File: src/rtl/font5_base.sv
// FONT5 fast feedback path: bit-flip decode of four ADC channels, gained and
// saturated corrections to two offset-binary DACs, gated by a triggered run window.

module font5_dac_lane #(
  parameter int IN_W  = 22,
  parameter int SHIFT = 4
) (
  input  logic                   clk357,
  input  logic                   rst,
  input  logic signed [IN_W-1:0] i_p,
  input  logic                   i_vld,
  output logic [12:0]            o_dac,
  output logic                   o_clip
);
  localparam logic signed [IN_W-1:0] MAXV = IN_W'(4095);
  localparam logic signed [IN_W-1:0] MINV = IN_W'(-4096);

  logic signed [IN_W-1:0] w_v;
  logic [12:0]            w_sat;

  always_comb begin
    w_v    = i_p >>> SHIFT;
    w_sat  = w_v[12:0];
    o_clip = 1'b0;
    if (w_v > MAXV) begin
      w_sat  = 13'h0FFF;
      o_clip = 1'b1;
    end else if (w_v < MINV) begin
      w_sat  = 13'h1000;
      o_clip = 1'b1;
    end
  end

  // Out-of-window samples park the DAC at midscale.
  always_ff @(posedge clk357 or posedge rst)
    if (rst) o_dac <= 13'h1000;
    else     o_dac <= i_vld ? (w_sat ^ 13'h1000) : 13'h1000;
endmodule

module font5_base #(
  parameter logic [12:0]        CH1_BITFLIP = 13'h0685,
  parameter logic [12:0]        CH2_BITFLIP = 13'h1B88,
  parameter logic [12:0]        CH4_BITFLIP = 13'h1F00,
  parameter logic [12:0]        CH5_BITFLIP = 13'h199A,
  parameter logic signed [7:0]  K1          = 8'sd16,
  parameter logic signed [7:0]  K2          = 8'sd16,
  parameter logic signed [7:0]  K3          = 8'sd16,
  parameter int                 SHIFT       = 4,
  parameter logic [15:0]        WINDOW_LEN  = 16'd280
) (
  input  logic        clk357,
  input  logic        rst,
  input  logic [12:0] ch1_data_in_del,
  input  logic [12:0] ch2_data_in_del,
  input  logic [12:0] ch4_data_in_del,
  input  logic [12:0] ch5_data_in_del,
  input  logic        diginput1,
  output logic [12:0] dac1_out,
  output logic        dac1_clk,
  output logic [12:0] dac2_out,
  output logic        dac2_clk,
  output logic        run,
  output logic        store_strb,
  output logic        led0_out,
  output logic        led1_out,
  output logic        led2_out
);
  localparam int STAGES = 3;
  localparam logic [3:0][12:0] CH_MASK = {CH5_BITFLIP, CH4_BITFLIP, CH2_BITFLIP, CH1_BITFLIP};

  logic              r_s0, r_s1, r_s2;
  logic              r_run, r_led1, r_led2;
  logic [15:0]       r_cnt;
  logic [STAGES-1:0] r_vld_pipe;
  logic [3:0][12:0]  r_c;
  logic [1:0][21:0]  r_p;

  logic              w_edge;
  logic [3:0][12:0]  w_raw;
  logic signed [21:0] w_c1, w_c2, w_c4, w_k1, w_k2, w_k3;
  logic [1:0][12:0]  w_dac;
  logic [1:0]        w_clip;
  logic              w_unused_ch5;

  // r_s0/r_s1 synchronise the trigger; r_s2 holds the previous value for edge detect.
  assign w_edge = r_s1 & ~r_s2;

  always_ff @(posedge clk357 or posedge rst)
    if (rst) begin
      r_s0   <= 1'b0;
      r_s1   <= 1'b0;
      r_s2   <= 1'b0;
      r_run  <= 1'b0;
      r_cnt  <= '0;
      r_led2 <= 1'b0;
    end else begin
      r_s0 <= diginput1;
      r_s1 <= r_s0;
      r_s2 <= r_s1;
      if (r_run) begin
        if (r_cnt == '0) r_run <= 1'b0;
        else             r_cnt <= r_cnt - 16'd1;
      end else if (w_edge) begin
        r_run  <= 1'b1;
        r_cnt  <= WINDOW_LEN - 16'd1;
        r_led2 <= ~r_led2;
      end
    end

  assign w_raw = {ch5_data_in_del, ch4_data_in_del, ch2_data_in_del, ch1_data_in_del};
  assign w_c1  = 22'($signed(r_c[0]));
  assign w_c2  = 22'($signed(r_c[1]));
  assign w_c4  = 22'($signed(r_c[2]));
  assign w_k1  = 22'(K1);
  assign w_k2  = 22'(K2);
  assign w_k3  = 22'(K3);
  assign w_unused_ch5 = ^r_c[3];

  // The run flag travels alongside each sample so gating lines up with the data.
  always_ff @(posedge clk357 or posedge rst)
    if (rst) begin
      r_c        <= '0;
      r_p        <= '0;
      r_vld_pipe <= '0;
    end else begin
      r_c        <= w_raw ^ CH_MASK;
      r_p[0]     <= w_c2 * w_k1;
      r_p[1]     <= w_c1 * w_k2 + w_c4 * w_k3;
      r_vld_pipe <= {r_vld_pipe[STAGES-2:0], r_run};
    end

  for (genvar i = 0; i < 2; i++) begin : g_lane
    font5_dac_lane #(.IN_W(22), .SHIFT(SHIFT)) u_lane (
      .clk357 (clk357),
      .rst    (rst),
      .i_p    (r_p[i]),
      .i_vld  (r_vld_pipe[1]),
      .o_dac  (w_dac[i]),
      .o_clip (w_clip[i])
    );
  end

  always_ff @(posedge clk357 or posedge rst)
    if (rst) r_led1 <= 1'b0;
    else     r_led1 <= r_led1 | (|w_clip);

  assign dac1_out   = w_dac[0];
  assign dac2_out   = w_dac[1];
  assign dac1_clk   = ~clk357;
  assign dac2_clk   = ~clk357;
  assign run        = r_run;
  assign store_strb = r_vld_pipe[STAGES-1];
  assign led0_out   = r_run;
  assign led1_out   = r_led1;
  assign led2_out   = r_led2;
endmodule

File: config.mk
export PLATFORM = asap7
export DESIGN_NAME = font5_base
export DESIGN_NICKNAME = d
export VERILOG_FILES = /design/src/rtl/font5_base.sv
export SDC_FILE = /design/constraint.sdc
export NUM_CORES = 1
export LEC_CHECK = 0
export BUFFER_PORTS_ARGS = -buffer_cell BUFx4_ASAP7_75t_R
export CELL_PAD_IN_SITES_DETAIL_PLACEMENT = 0
export CELL_PAD_IN_SITES_GLOBAL_PLACEMENT = 1
export CORE_ASPECT_RATIO = 0.5
export CORE_UTILIZATION = 35
export CORNER = BC
export CTS_CLUSTER_SIZE = 8
export DETAILED_ROUTE_END_ITERATION = 8
export GPL_TIMING_DRIVEN = 0
export PLACE_DENSITY_LB_ADDON = 0.1
export SLEW_MARGIN = 20
export SYNTH_ARGS = -nofsm -noshare
export SYNTH_HDL_FRONTEND = slang
export SYNTH_HIERARCHICAL = 1
export SYNTH_MINIMUM_KEEP_SIZE = 0
export SYNTH_SLANG_ARGS = --single-unit
export TNS_END_PERCENT = 10
File: constraint.sdc
# times in ps, capacitances in fF
create_clock -name clk357 -period 290 [get_ports clk357]
set_input_delay 43.5 -clock clk357 [delete_from_list [all_inputs] [get_ports clk357]]
set_output_delay 43.5 -clock clk357 [all_outputs]
set_load 0.5 [all_outputs]
# Word-level counts from Yosys, hierarchy flattened
# Cells that the tools add are included.
# word_totals
reg_bits	121
latch_bits	0
mem_bits_rw	0
romBits	0
input_bits	55
output_inout_bits	33
elab_cells	52
memories	0
# classes
add_sub_neg	2
mul	0
div	0
n_lt_le_gt_ge	4
eq_ne	1
shift	0
n_mux	16
bitwise	9
reduce_logical	5
# op_table
operator	n
13-bit 2-to-1 mux	6
16-bit 2-to-1 mux	3
17-bit by 17-bit adder with 18-bit output	1
16-bit zero test	1
16-bit NOT	1
16-bit by 1-bit subtractor with 16-bit output, second input constant	1
14-bit by 13-bit > comparator with 1-bit output, second input constant	1
14-bit by 13-bit less-than comparator with 1-bit output, second input constant	1
13-bit > comparator, second input constant	1
13-bit less-than comparator, second input constant	1
1-bit 2-to-1 mux	7
1-bit NOT	6
2-bit AND reduction	2
2-bit inequality test, second input constant	1
2-bit nonzero test	1
2-bit OR reduction	1
1-bit bitwise AND	1
1-bit bitwise OR	1

# Logic depth before layout (Yosys ltp)
# Gate-level depths: netlist of the first run.
# depth
ltp_word	5
ltp_mapped	10

# Modules after synthesis
# Netlist of the first run, hierarchy kept.
# modules_own_cells
mod	instances	cells_each	area_per_inst_um2	seq_area_each_um2
font5_base	1	321	55.521	34.496
font5_dac_lane	2	62	9.229	4.928

==> summary.md, run 1 <==
| Metric | Value |
|---|---|
| Outcome | complete, no violations |
| Total power draw | between 1.5 and 2 mW |
| Initial Util | roughly 36% |
| Asr flop ratio synth | 100% |
| Setup TNS | 0 ps |
| CP max stage delay | 27 ps |
| Initial DRC count | 66 |
| Slew at the pin closest to its max-slew limit | about 79 ps |
| Crit path DAT | approximately 230 ps |
| Detailed placement HPWL | between 800 and 900 µm |
| Gate power share | between 20% and 30% |
| Final std cells w/o fill | approximately 800 |
| Register-to-register setup slack | 27 ps |
| Crit Path Class | clk -> out |
| Gate count of the mapped netlist | roughly 450 |
| Critical path's top delay family | buffers and inverters |
| Register area share after synthesis | 60.0% |
| Routed wire length | between 1 and 1.5 mm |
| Drt via density | roughly 5.4 |
| Core Area | 205 µm² |
| Most common library cells after synthesis | DFFASRHQNx1 (117), INVx1 (116), AO21x1 (34) |
| Internal power | roughly 1.3 mW |
| Layout area overhead | 35.6% |
| Switching power | ~0.51 mW |
| Top cell type's share of synthesized area | about three fifths |
| Fin. Hold Viols | 0 |
| Nets@finish | about 800 |
| First-pass GRT wire length | slightly below 2 mm |
| Die Area | between 200 and 300 µm² |
| Synth area leaders | DFFASRHQNx1 (60%), INVx1 (6.9%), AO21x1 (4.0%), AND2x4 (3.5%), XNOR2x2 (3.3%) |
| Hold Crit Class | in -> async |
| DRT Pass-1 Iters | 4 |
| Clk buf depth | 2 |
| Final instance area | ~100 µm² |
| Netlist Area Pre-Place | 74.0 µm² |
| Pwr/cell area | between 15000 and 20000 mW/mm² |
| CP bufs+invs | 5 |
| Largest net degree at the start of global routing | 42 |
| Vias in the first global route | ~4300 |
| Ys Warns | 34 |
| Dpl cells | just over 700 |
| DP Area | approximately 90 µm² |
| Worst r2r src | r_c[0] |
| CP Launch Point | clk357 |
| Boundary Pins | 88 |
| Slew Viols, Final | 0 |
| Antenna viol nets, final | 0 |
| N_diodes | 0 |
| MaxCap Viol Count | 0 |
| CTS Buf Count | 17 |
| Die Height | roughly 12 µm |
| Max H-tree Level | 4 |
| R2R Path End | r_p[38] |
| Worst Setup End Kind | output port |
| Total track usage | between 5 and 6% |
| CP required | around 250 ps |
| Clock Latency Late Sink | 56 ps |
| Vias | ~4400 |
| Synth unique cells | 37 |
| Worst reg2reg path depth | 10 |
| Root Driver | BUFx4 |
| CP max FO | 16 |
| Sequential share of power | between 30% and 40% |
| Clk network pwr share | between 40% and 50% |
| Clk pin slew, worst setup/hold paths | around 11 ps |
| VDD IR max | roughly 4.7 mV |
| DR WL/cell | 1.40 µm |
| Slew Limit Headroom | 75.3% |
| Fillers | approximately 1100 |
| CP Launch Type | clock port |
| Share of cells above drive strength 1 | between 30% and 40% |
| Unrepaired setup endpoints after global routing | false |
| Gpl congestion | about 0.5 |
| Top FF cell, synth | DFFASRHQNx1 |
| Endpoints failing setup | 0 |
| Rows | 37 |
| Area leader, netlist | DFFASRHQNx1 |
| Overflow after GRT | 0 |
| Chip width | between 20 and 25 µm |
| Sw Ratio | 27.6% |
| Crit path cell chain | BUFx4f -> BUFx10 -> INVx1 -> BUFx2 -> BUFx4 |
| Seq cells post-synth | between 100 and 150 |
| DRC | 0 |
| Most frequent cell after synthesis | DFFASRHQNx1 |
| Worst path slowest cell | BUFx10 |
| Avg Inst Size Synth | roughly 0.17 µm² |
| PortBufs | 74 |
| CTS tree | done |
| Leakage power | between 50 and 60 nW |
| Worst Skew | between 4 and 5 ps |
final cells by class:
cell class / instances / area (µm²) / area share [%]
flip-flops and latches: 117 / 44.4 / 44.2
multi-input cells: 193 / 22.8 / 22.8
repair buffers: 153 / 13.7 / 13.7
tie cells: 117 / 5.12 / 5.10
inverters: 115 / 5.06 / 5.04
clock buffers: 26 / 4.71 / 4.69
well taps: 74 / 2.16 / 2.15
plain buffers: 15 / 1.55 / 1.54
clock inverters: 10 / 0.802 / 0.799
worst max path at each step:
stage,to,cells past startpoint
CTS,dac2_clk,5
global route,dac2_clk,5
detailed placement,r_p[38],10
finish,dac2_clk,5
floorplan,r_p[38],10
global placement,r_s0,2
state kept, by name, summed over array words and instances (netlist names), 3 cells and up:
signal,count
r_p,27
r_c,39
r_cnt,16
g_lane.u_lane/o_dac,26
r_vld_pipe,3
worst register-to-register path, stage delays in order (launching register included):
cell	delay (ps)
DFFASRHQNx1	48
NOR2x1	16
FAx1	28
OAI21x1	18
AO221x1	31
AO21x1	20
AO21x1	19
AOI21x1	15
OAI21x1	11
FAx1	32
INVx1	9
power by group through the flow:
stage | Sequential, mW | Combinational, mW | Clock, mW
2_1_floorplan | 0.681 | 0.318 | 0.00868
3_3_place_gp | 0.689 | 0.404 | 0.0275
3_5_place_dp | 0.686 | 0.410 | 0.0275
4_1_cts | 0.676 | 0.434 | 0.754
5_1_grt | 0.681 | 0.453 | 0.776
6_report | 0.675 | 0.430 | 0.739
through the flow:
stage | setup WS (ps) | hold WS, ps | utilization [%]
floorplan | 48.5 | 30.8 | -
global placement | 8.26 | 30.9 | 43.2
detailed placement | 28.5 | 31.1 | 43.6
CTS | 1.42 | 0.0556 | 48.9
global route | 6.46 | 5.50 | 48.9
finish | 11.8 | 7.41 | 48.9
cell usage in the layout, fill, tap and decap left out, types with 11 or more instances in the layout:
cell type and count:
DFFASRHQNx1 117, TIEHIx1 117, INVx1 116, BUFx2 88
BUFx4 74, AO21x1 34, AND2x4 18, BUFx10 16
XNOR2x2 15, NAND2x1 13, XOR2x2 12, AND3x1 11
AND2x2 11
routing by layer:
metal	GRT usage [%]	vias to the layer above	wire, µm
M4	2.21	61	84
M1	-	1820	-
M3	10.1	177	524
M5	2.79	0	50
M7	0	-	0
M2	12.8	2380	487
M6	0	0	0
logic make-up (layout without fill, tap and decap cells):
family	after synthesis	in the layout	share of synthesized area [%]
flops	117	117	60.0
buf+inv	131	319	8.95
fa+ha+maj	8	8	1.62
xor+xnor	27	27	5.85
other cells	4	117	0.236
compound gates	82	82	12.1
simple gates	76	76	11.3
timing repair:
item,in CTS,in global routing
setup buffers,0,0
endpoints found under the setup margin,0,1
gates resized for setup,0,1
endpoints found under the hold margin,40,0
hold buffers,79,0
Power figures use the tool's default switching activity.
==> run 2, diff against run 1 <==
- SLEW_MARGIN: 20 -> 0
- clock period: 290 -> 330 ps (I/O delays scaled with it)
==> run 2 against run 1 <==
Compared with the run above:
- via count decreased by 2.2%
- critical path type unchanged
- critical endpoint unchanged
- clock skew rose by 0.51 ps
- largest cell class unchanged
- critical path depth unchanged
- largest power group unchanged
==> summary.md, run 2 (synthesis gave the netlist of run 1 again) <==
| Metric | Value |
|---|---|
| DRT Pass-1 Iters | 4 (unchanged) |
| Rows | 37 (unchanged) |
| Nets@finish | 766 (was 790) |
| DR WL/cell | 1.43 µm (was 1.40 µm) |
| Largest net degree at the start of global routing | 42 (unchanged) |
| Initial Util | 36.1% (unchanged) |
| MaxCap Viol Count | 0 (unchanged) |
| CP max stage delay | 31 ps (was 27 ps) |
| Fin. Hold Viols | 0 (unchanged) |
| Unrepaired setup endpoints after global routing | false (unchanged) |
| First-pass GRT wire length | 1.91 mm (was 1.94 mm) |
| Total track usage | 5.54% (was 5.61%) |
| Max reg flops | 39 (unchanged) |
| VDD IR max | 4.01 mV (was 4.69 mV) |
| Share of the core filled with cells | 48.1% (was 48.9%) |
| Clock Latency Late Sink | 64 ps (was 56 ps) |
| Slew at the pin closest to its max-slew limit | 98.2 ps (was 79.1 ps) |
| Crit path cell chain | BUFx4 -> BUFx10 -> INVx1 -> BUFx2 -> BUFx4 (was BUFx4f -> BUFx10 -> INVx1 -> BUFx2 -> BUFx4) |
| Routed wire length | 1.14 mm (was 1.15 mm) |
| Setup TNS | 0 ps (unchanged) |
| Die Area | 277 µm² (unchanged) |
| CTS hold repair buffers | 47 (was 79) |
| PortBufs | 74 (unchanged) |
| Worst reg2reg path depth | 10 (unchanged) |
| Pre-CTS WS | 68.7 ps (was 28.5 ps) |
| Vias | 4341 (was 4438) |
| Max H-tree Level | 4 (unchanged) |
| Vias in the first global route | 4170 (was 4322) |
| Worst Skew | 5.36 ps (was 4.86 ps) |
| Clk buf depth | 2 (unchanged) |
| Drt via density | 5.45 (was 5.41) |
| Post-cts resize count | 0 (unchanged) |
| CP Launch Type | clock port (unchanged) |
| Detailed placement HPWL | 851 µm (about the same) |
| DRC | 0 (unchanged) |
| Core Area | 205 µm² (unchanged) |
| Leakage power | 50.2 nW (was 51.3 nW) |
| Pwr/cell area | 16400 mW/mm² (was 18400 mW/mm²) |
| Root Driver | BUFx4 (unchanged) |
| Antenna viol nets, final | 0 (unchanged) |
| Worst hold path depth | 2 |
| Most common cell on crit path | BUFx4 |
| Boundary Pins | 88 (unchanged) |
| Chip width | 22.6 µm (unchanged) |
| Worst Setup End Kind | output port (unchanged) |
| CTS tree | done (unchanged) |
| CTS Buf Count | 17 (unchanged) |
| Most frequent cells in the layout | DFFASRHQNx1 (117), TIEHIx1 (117), INVx1 (116) (unchanged) |
| Post-CTS Repair Setup Buffers | 0 (unchanged) |
| Hold Crit Class | in -> reg (was in -> async) |
| Crit path DAT | 263 ps (was 235 ps) |
| Endpoints failing setup | 0 (unchanged) |
| Overflow after GRT | 0 (unchanged) |
| Top flop regs | r_c x39, r_p x27, g_lane.u_lane/o_dac x26 (unchanged) |
| CP required | 281 ps (was 247 ps) |
| Outcome | complete, no violations (unchanged) |
| CP max FO | 16 (unchanged) |
| Gpl congestion | 0.501 (unchanged) |
| Crit Path Class | clk -> out (unchanged) |
| Total power draw | 1.62 mW (was 1.84 mW) |
| N_diodes | 0 (unchanged) |
| Largest Register | r_c (unchanged) |
| Clk pin slew, worst setup/hold paths | 11 ps (about the same) |
| Slew Limit Headroom | 69.3% (was 75.3%) |
| Slew Viols, Final | 0 (unchanged) |
| Initial DRC count | 76 (was 66) |
| Layout area overhead | 33.2% (was 35.6%) |
| Die Height | 12.3 µm (unchanged) |
| Worst Slack Setup Final | 17.7 ps (was 11.8 ps) |
| Share of cells above drive strength 1 | 37.1% (was 39.1%) |
| Worst path slowest cell | BUFx4 (was BUFx10) |
## run 2: changes by cell type in the layout (fill, tap and decap cells not counted)
cell and delta:
BUFx4f -1, INVx2 +1, BUFx4 +1, BUFx2 -24, INVx3 -1
## run 2: report_power, final
part,switching [mW],internal (mW),total [mW]
Sequential,0.0556,0.538,0.593
Combinational,0.146,0.226,0.372
Clock,0.245,0.406,0.651
## run 2: final timing paths
path	from	to	slack (ps)
max	clk357	dac2_clk	18
min	ch1_data_in_del[3]	r_c[3]	3
max reg2reg	r_c[0]	r_p[38]	67
min reg2reg	r_c[25]	r_p[16]	28
max in group asynchronous	rst	r_c[6]	223
min in group asynchronous	rst	g_lane[0].u_lane/o_dac[3]	11
## run 2: final cells by class
type	count	area [µm²]
tap	74	2.16
fill	1099	106
sequential	117	44.4
timing repair buffer	129	12.0
multi-input combinational	193	22.8
inverter	115	5.04
tie	117	5.12
clock buffer	26	4.69
clock inverter	10	0.802
buffer	15	1.55
## run 2: worst max-delay path, delay by kind of cell
family                 cells  cell delay, ps
buffers and inverters      5              93
## run 2: per-layer routing
metal  routed length, µm  track usage [%]  vias to the layer above
M2                   481             12.7                     2339
M1                     -                -                     1772
M3                   518             9.92                      169
M7                     0                0                        -
M4                    80             2.27                       61
M6                     0                0                        0
M5                    55             2.73                        0
## run 2: metrics by stage
step           cell area (µm²)  std cells  hold slack [ps]
6_report                  98.5        796             3.37
5_1_grt                   98.5        796           0.0405
4_1_cts                   98.0        788            0.233
3_5_place_dp              89.3        708             31.3
3_3_place_gp              88.6        706             30.9
2_1_floorplan             78.9        558             30.8
==> run 3, diff against run 2 <==
- clock period: 330 -> 375 ps (I/O delays scaled with it)
==> run 3 against run 2 <==
Compared with the run above:
- count of clock-buffer cells in the layout is the same
- worst hold slack gained 0.73 ps
- clock power shrank 12%
- largest power group unchanged
- utilization shrank 0.57 points
- highest routed layer unchanged
==> summary.md, run 3 (synthesis gave the netlist of run 1 again) <==
| Metric | Value |
|---|---|
| Worst Skew | 5.50 ps (was 5.36 ps) |
| Pwr/cell area | 14600 mW/mm² (was 16400 mW/mm²) |
| Max reg flops | 39 (unchanged) |
| Die Area | 277 µm² (unchanged) |
| Dpl cells | 708 (unchanged) |
| DRT Pass-1 Iters | 4 (unchanged) |
| Setup TNS | 0 ps (unchanged) |
| Slew Limit Headroom | 70.0% (was 69.3%) |
| CP required | 319 ps (was 281 ps) |
| Clk pin slew, worst setup/hold paths | 10 ps (was 11 ps) |
| PortBufs | 74 (unchanged) |
| CP max FO | 16 (unchanged) |
| Outcome | complete, no violations (unchanged) |
| Fin. Hold Viols | 0 (unchanged) |
| Detailed placement HPWL | 851 µm (unchanged) |
| Share of cells above drive strength 1 | 35.7% (was 37.1%) |
| N_diodes | 0 (unchanged) |
| MaxCap Viol Count | 0 (unchanged) |
| Hold path endpoint | r_c[34] (was r_c[3]) |
| DRC | 0 (unchanged) |
| Register-to-register setup slack | 112 ps (was 67 ps) |
| Rows | 37 (unchanged) |
| Clk buf depth | 2 (unchanged) |
| Worst Setup End Kind | output port (unchanged) |
| Vias in the first global route | 4135 (was 4170) |
| First-pass GRT wire length | 1.90 mm (was 1.91 mm) |
| Largest net degree at the start of global routing | 42 (unchanged) |
| Unrepaired setup endpoints after global routing | false (unchanged) |
| CTS Buf Count | 17 (unchanged) |
| Vias | 4298 (was 4341) |
| Slew Viols, Final | 0 (unchanged) |
| Gpl congestion | 0.501 (unchanged) |
| CP max stage delay | 31 ps (about the same) |
| Worst hold path startpoint | ch4_data_in_del[8] (was ch1_data_in_del[3]) |
| Register area | 44.4 µm² (unchanged) |
| Final std cells w/o fill | 780 (was 796) |
| Worst r2r src | r_c[0] (unchanged) |
| Clock Latency Late Sink | 64 ps (about the same) |
| Largest Register | r_c (unchanged) |
| Boundary Pins | 88 (unchanged) |
| Worst hold path depth | 2 (unchanged) |
| R2R Path End | r_p[38] (unchanged) |
| Endpoints failing setup | 0 (unchanged) |
| DR WL/cell | 1.45 µm (was 1.43 µm) |
| Layout area overhead | 31.6% (was 33.2%) |
| Die Height | 12.3 µm (unchanged) |
| CP Launch Type | clock port (unchanged) |
| Post-cts resize count | 0 (unchanged) |
| Drt via density | 5.51 (was 5.45) |
| Worst reg2reg path depth | 10 (unchanged) |
| VDD IR max | 3.53 mV (was 4.01 mV) |
| Routed wire length | 1.13 mm (was 1.14 mm) |
| Multi-input gate area | 22.8 µm² (unchanged) |
| Most common cell on crit path | BUFx4 (unchanged) |
| Nets@finish | 750 (was 766) |
| Hold Crit Class | in -> reg (unchanged) |
| Antenna viol nets, final | 0 (unchanged) |
| Crit Path Class | clk -> out (unchanged) |
| Crit path DAT | 285 ps (was 263 ps) |
| Fillers | 1085 (was 1099) |
| Initial DRC count | 84 (was 76) |
| Crit path cell chain | BUFx4 -> BUFx10 -> INVx1 -> BUFx2 -> BUFx4 (unchanged) |
| Chip width | 22.6 µm (unchanged) |
| Initial Util | 36.1% (unchanged) |
| Overflow after GRT | 0 (unchanged) |
| Root Driver | BUFx4 (unchanged) |
| Leakage power | 49.6 nW (was 50.2 nW) |
| Core Area | 205 µm² (unchanged) |
| Total track usage | 5.52% (was 5.54%) |
| CTS tree | done (unchanged) |
| Worst path slowest cell | BUFx4 (unchanged) |
| Max H-tree Level | 4 (unchanged) |
| Top flop regs | r_c x39, r_p x27, g_lane.u_lane/o_dac x26 (unchanged) |
| Most frequent cells in the layout | DFFASRHQNx1 (117), TIEHIx1 (117), INVx1 (116) (unchanged) |
| Slew at the pin closest to its max-slew limit | 96.2 ps (was 98.2 ps) |
## run 3: cell count changes in the layout (fill, tap and decap cells not counted)
| cell | before | now |
|---|---|---|
| BUFx2 | 64 | 48 |
## run 3: per-stage QoR
stage	hold slack (ps)	util (%)	worst slack, ps	power, mW	cell area [µm²]
3_3_place_gp	30.9	43.2	80.5	0.866	88.6
2_1_floorplan	30.8	-	115	0.780	78.9
3_5_place_dp	31.3	43.6	98.4	0.869	89.3
6_report	4.10	47.5	33.4	1.42	97.4
5_1_grt	1.10	47.5	28.4	1.47	97.4
4_1_cts	0.00346	47.3	31.2	1.43	96.9
## run 3: worst max-delay path by stage
stage / startpoint / end / slack [ps] / cells past startpoint
after floorplan: clk357 / dac2_clk / 115 / 2
after global placement: rst / r_s0 / 81 / 2
after detailed placement: clk357 / dac2_clk / 98 / 3
after CTS: clk357 / dac2_clk / 31 / 5
after global routing: clk357 / dac2_clk / 28 / 5
final: clk357 / dac2_clk / 33 / 5
## run 3: final cells by class
cell class,count,share of cell area (%)
tie,117,5.26
multi-input combinational,193,23.4
inverter,115,5.18
buffer,15,1.59
clock inverter,10,0.823
tap,74,2.22
timing repair buffer,113,11.1
sequential,117,45.5
clock buffer,26,4.82
## run 3: where the power goes
| part | switching [mW] | internal (mW) | total, mW |
|---|---|---|---|
| registers | 0.0489 | 0.473 | 0.522 |
| logic | 0.128 | 0.196 | 0.324 |
| clock network | 0.217 | 0.357 | 0.574 |
| total | 0.394 | 1.03 | 1.42 |
## run 3: what timing repair did
| item | 4_1_cts | 5_1_grt |
|---|---|---|
| setup buffers | 0 | 0 |
| hold endpoints to repair | 33 | 6 |
| endpoints found under the setup margin | 0 | 0 |
| hold buffers | 33 | 6 |
## run 3: worst max-delay path: cells and delay by family
| kind | cells | cell delay [ps] |
|---|---|---|
| buf+inv | 5 | 93 |
## run 3: routing by layer
metal	GRT usage (%)	up-vias	share of wire (%)	routed length, µm
M5	2.76	0	4.5	51
M4	2.31	62	7.1	80
M1	-	1740	-	-
M7	0	-	0	0
M2	12.6	2325	43	484
M3	9.82	171	46	517
M6	0	0	0	0
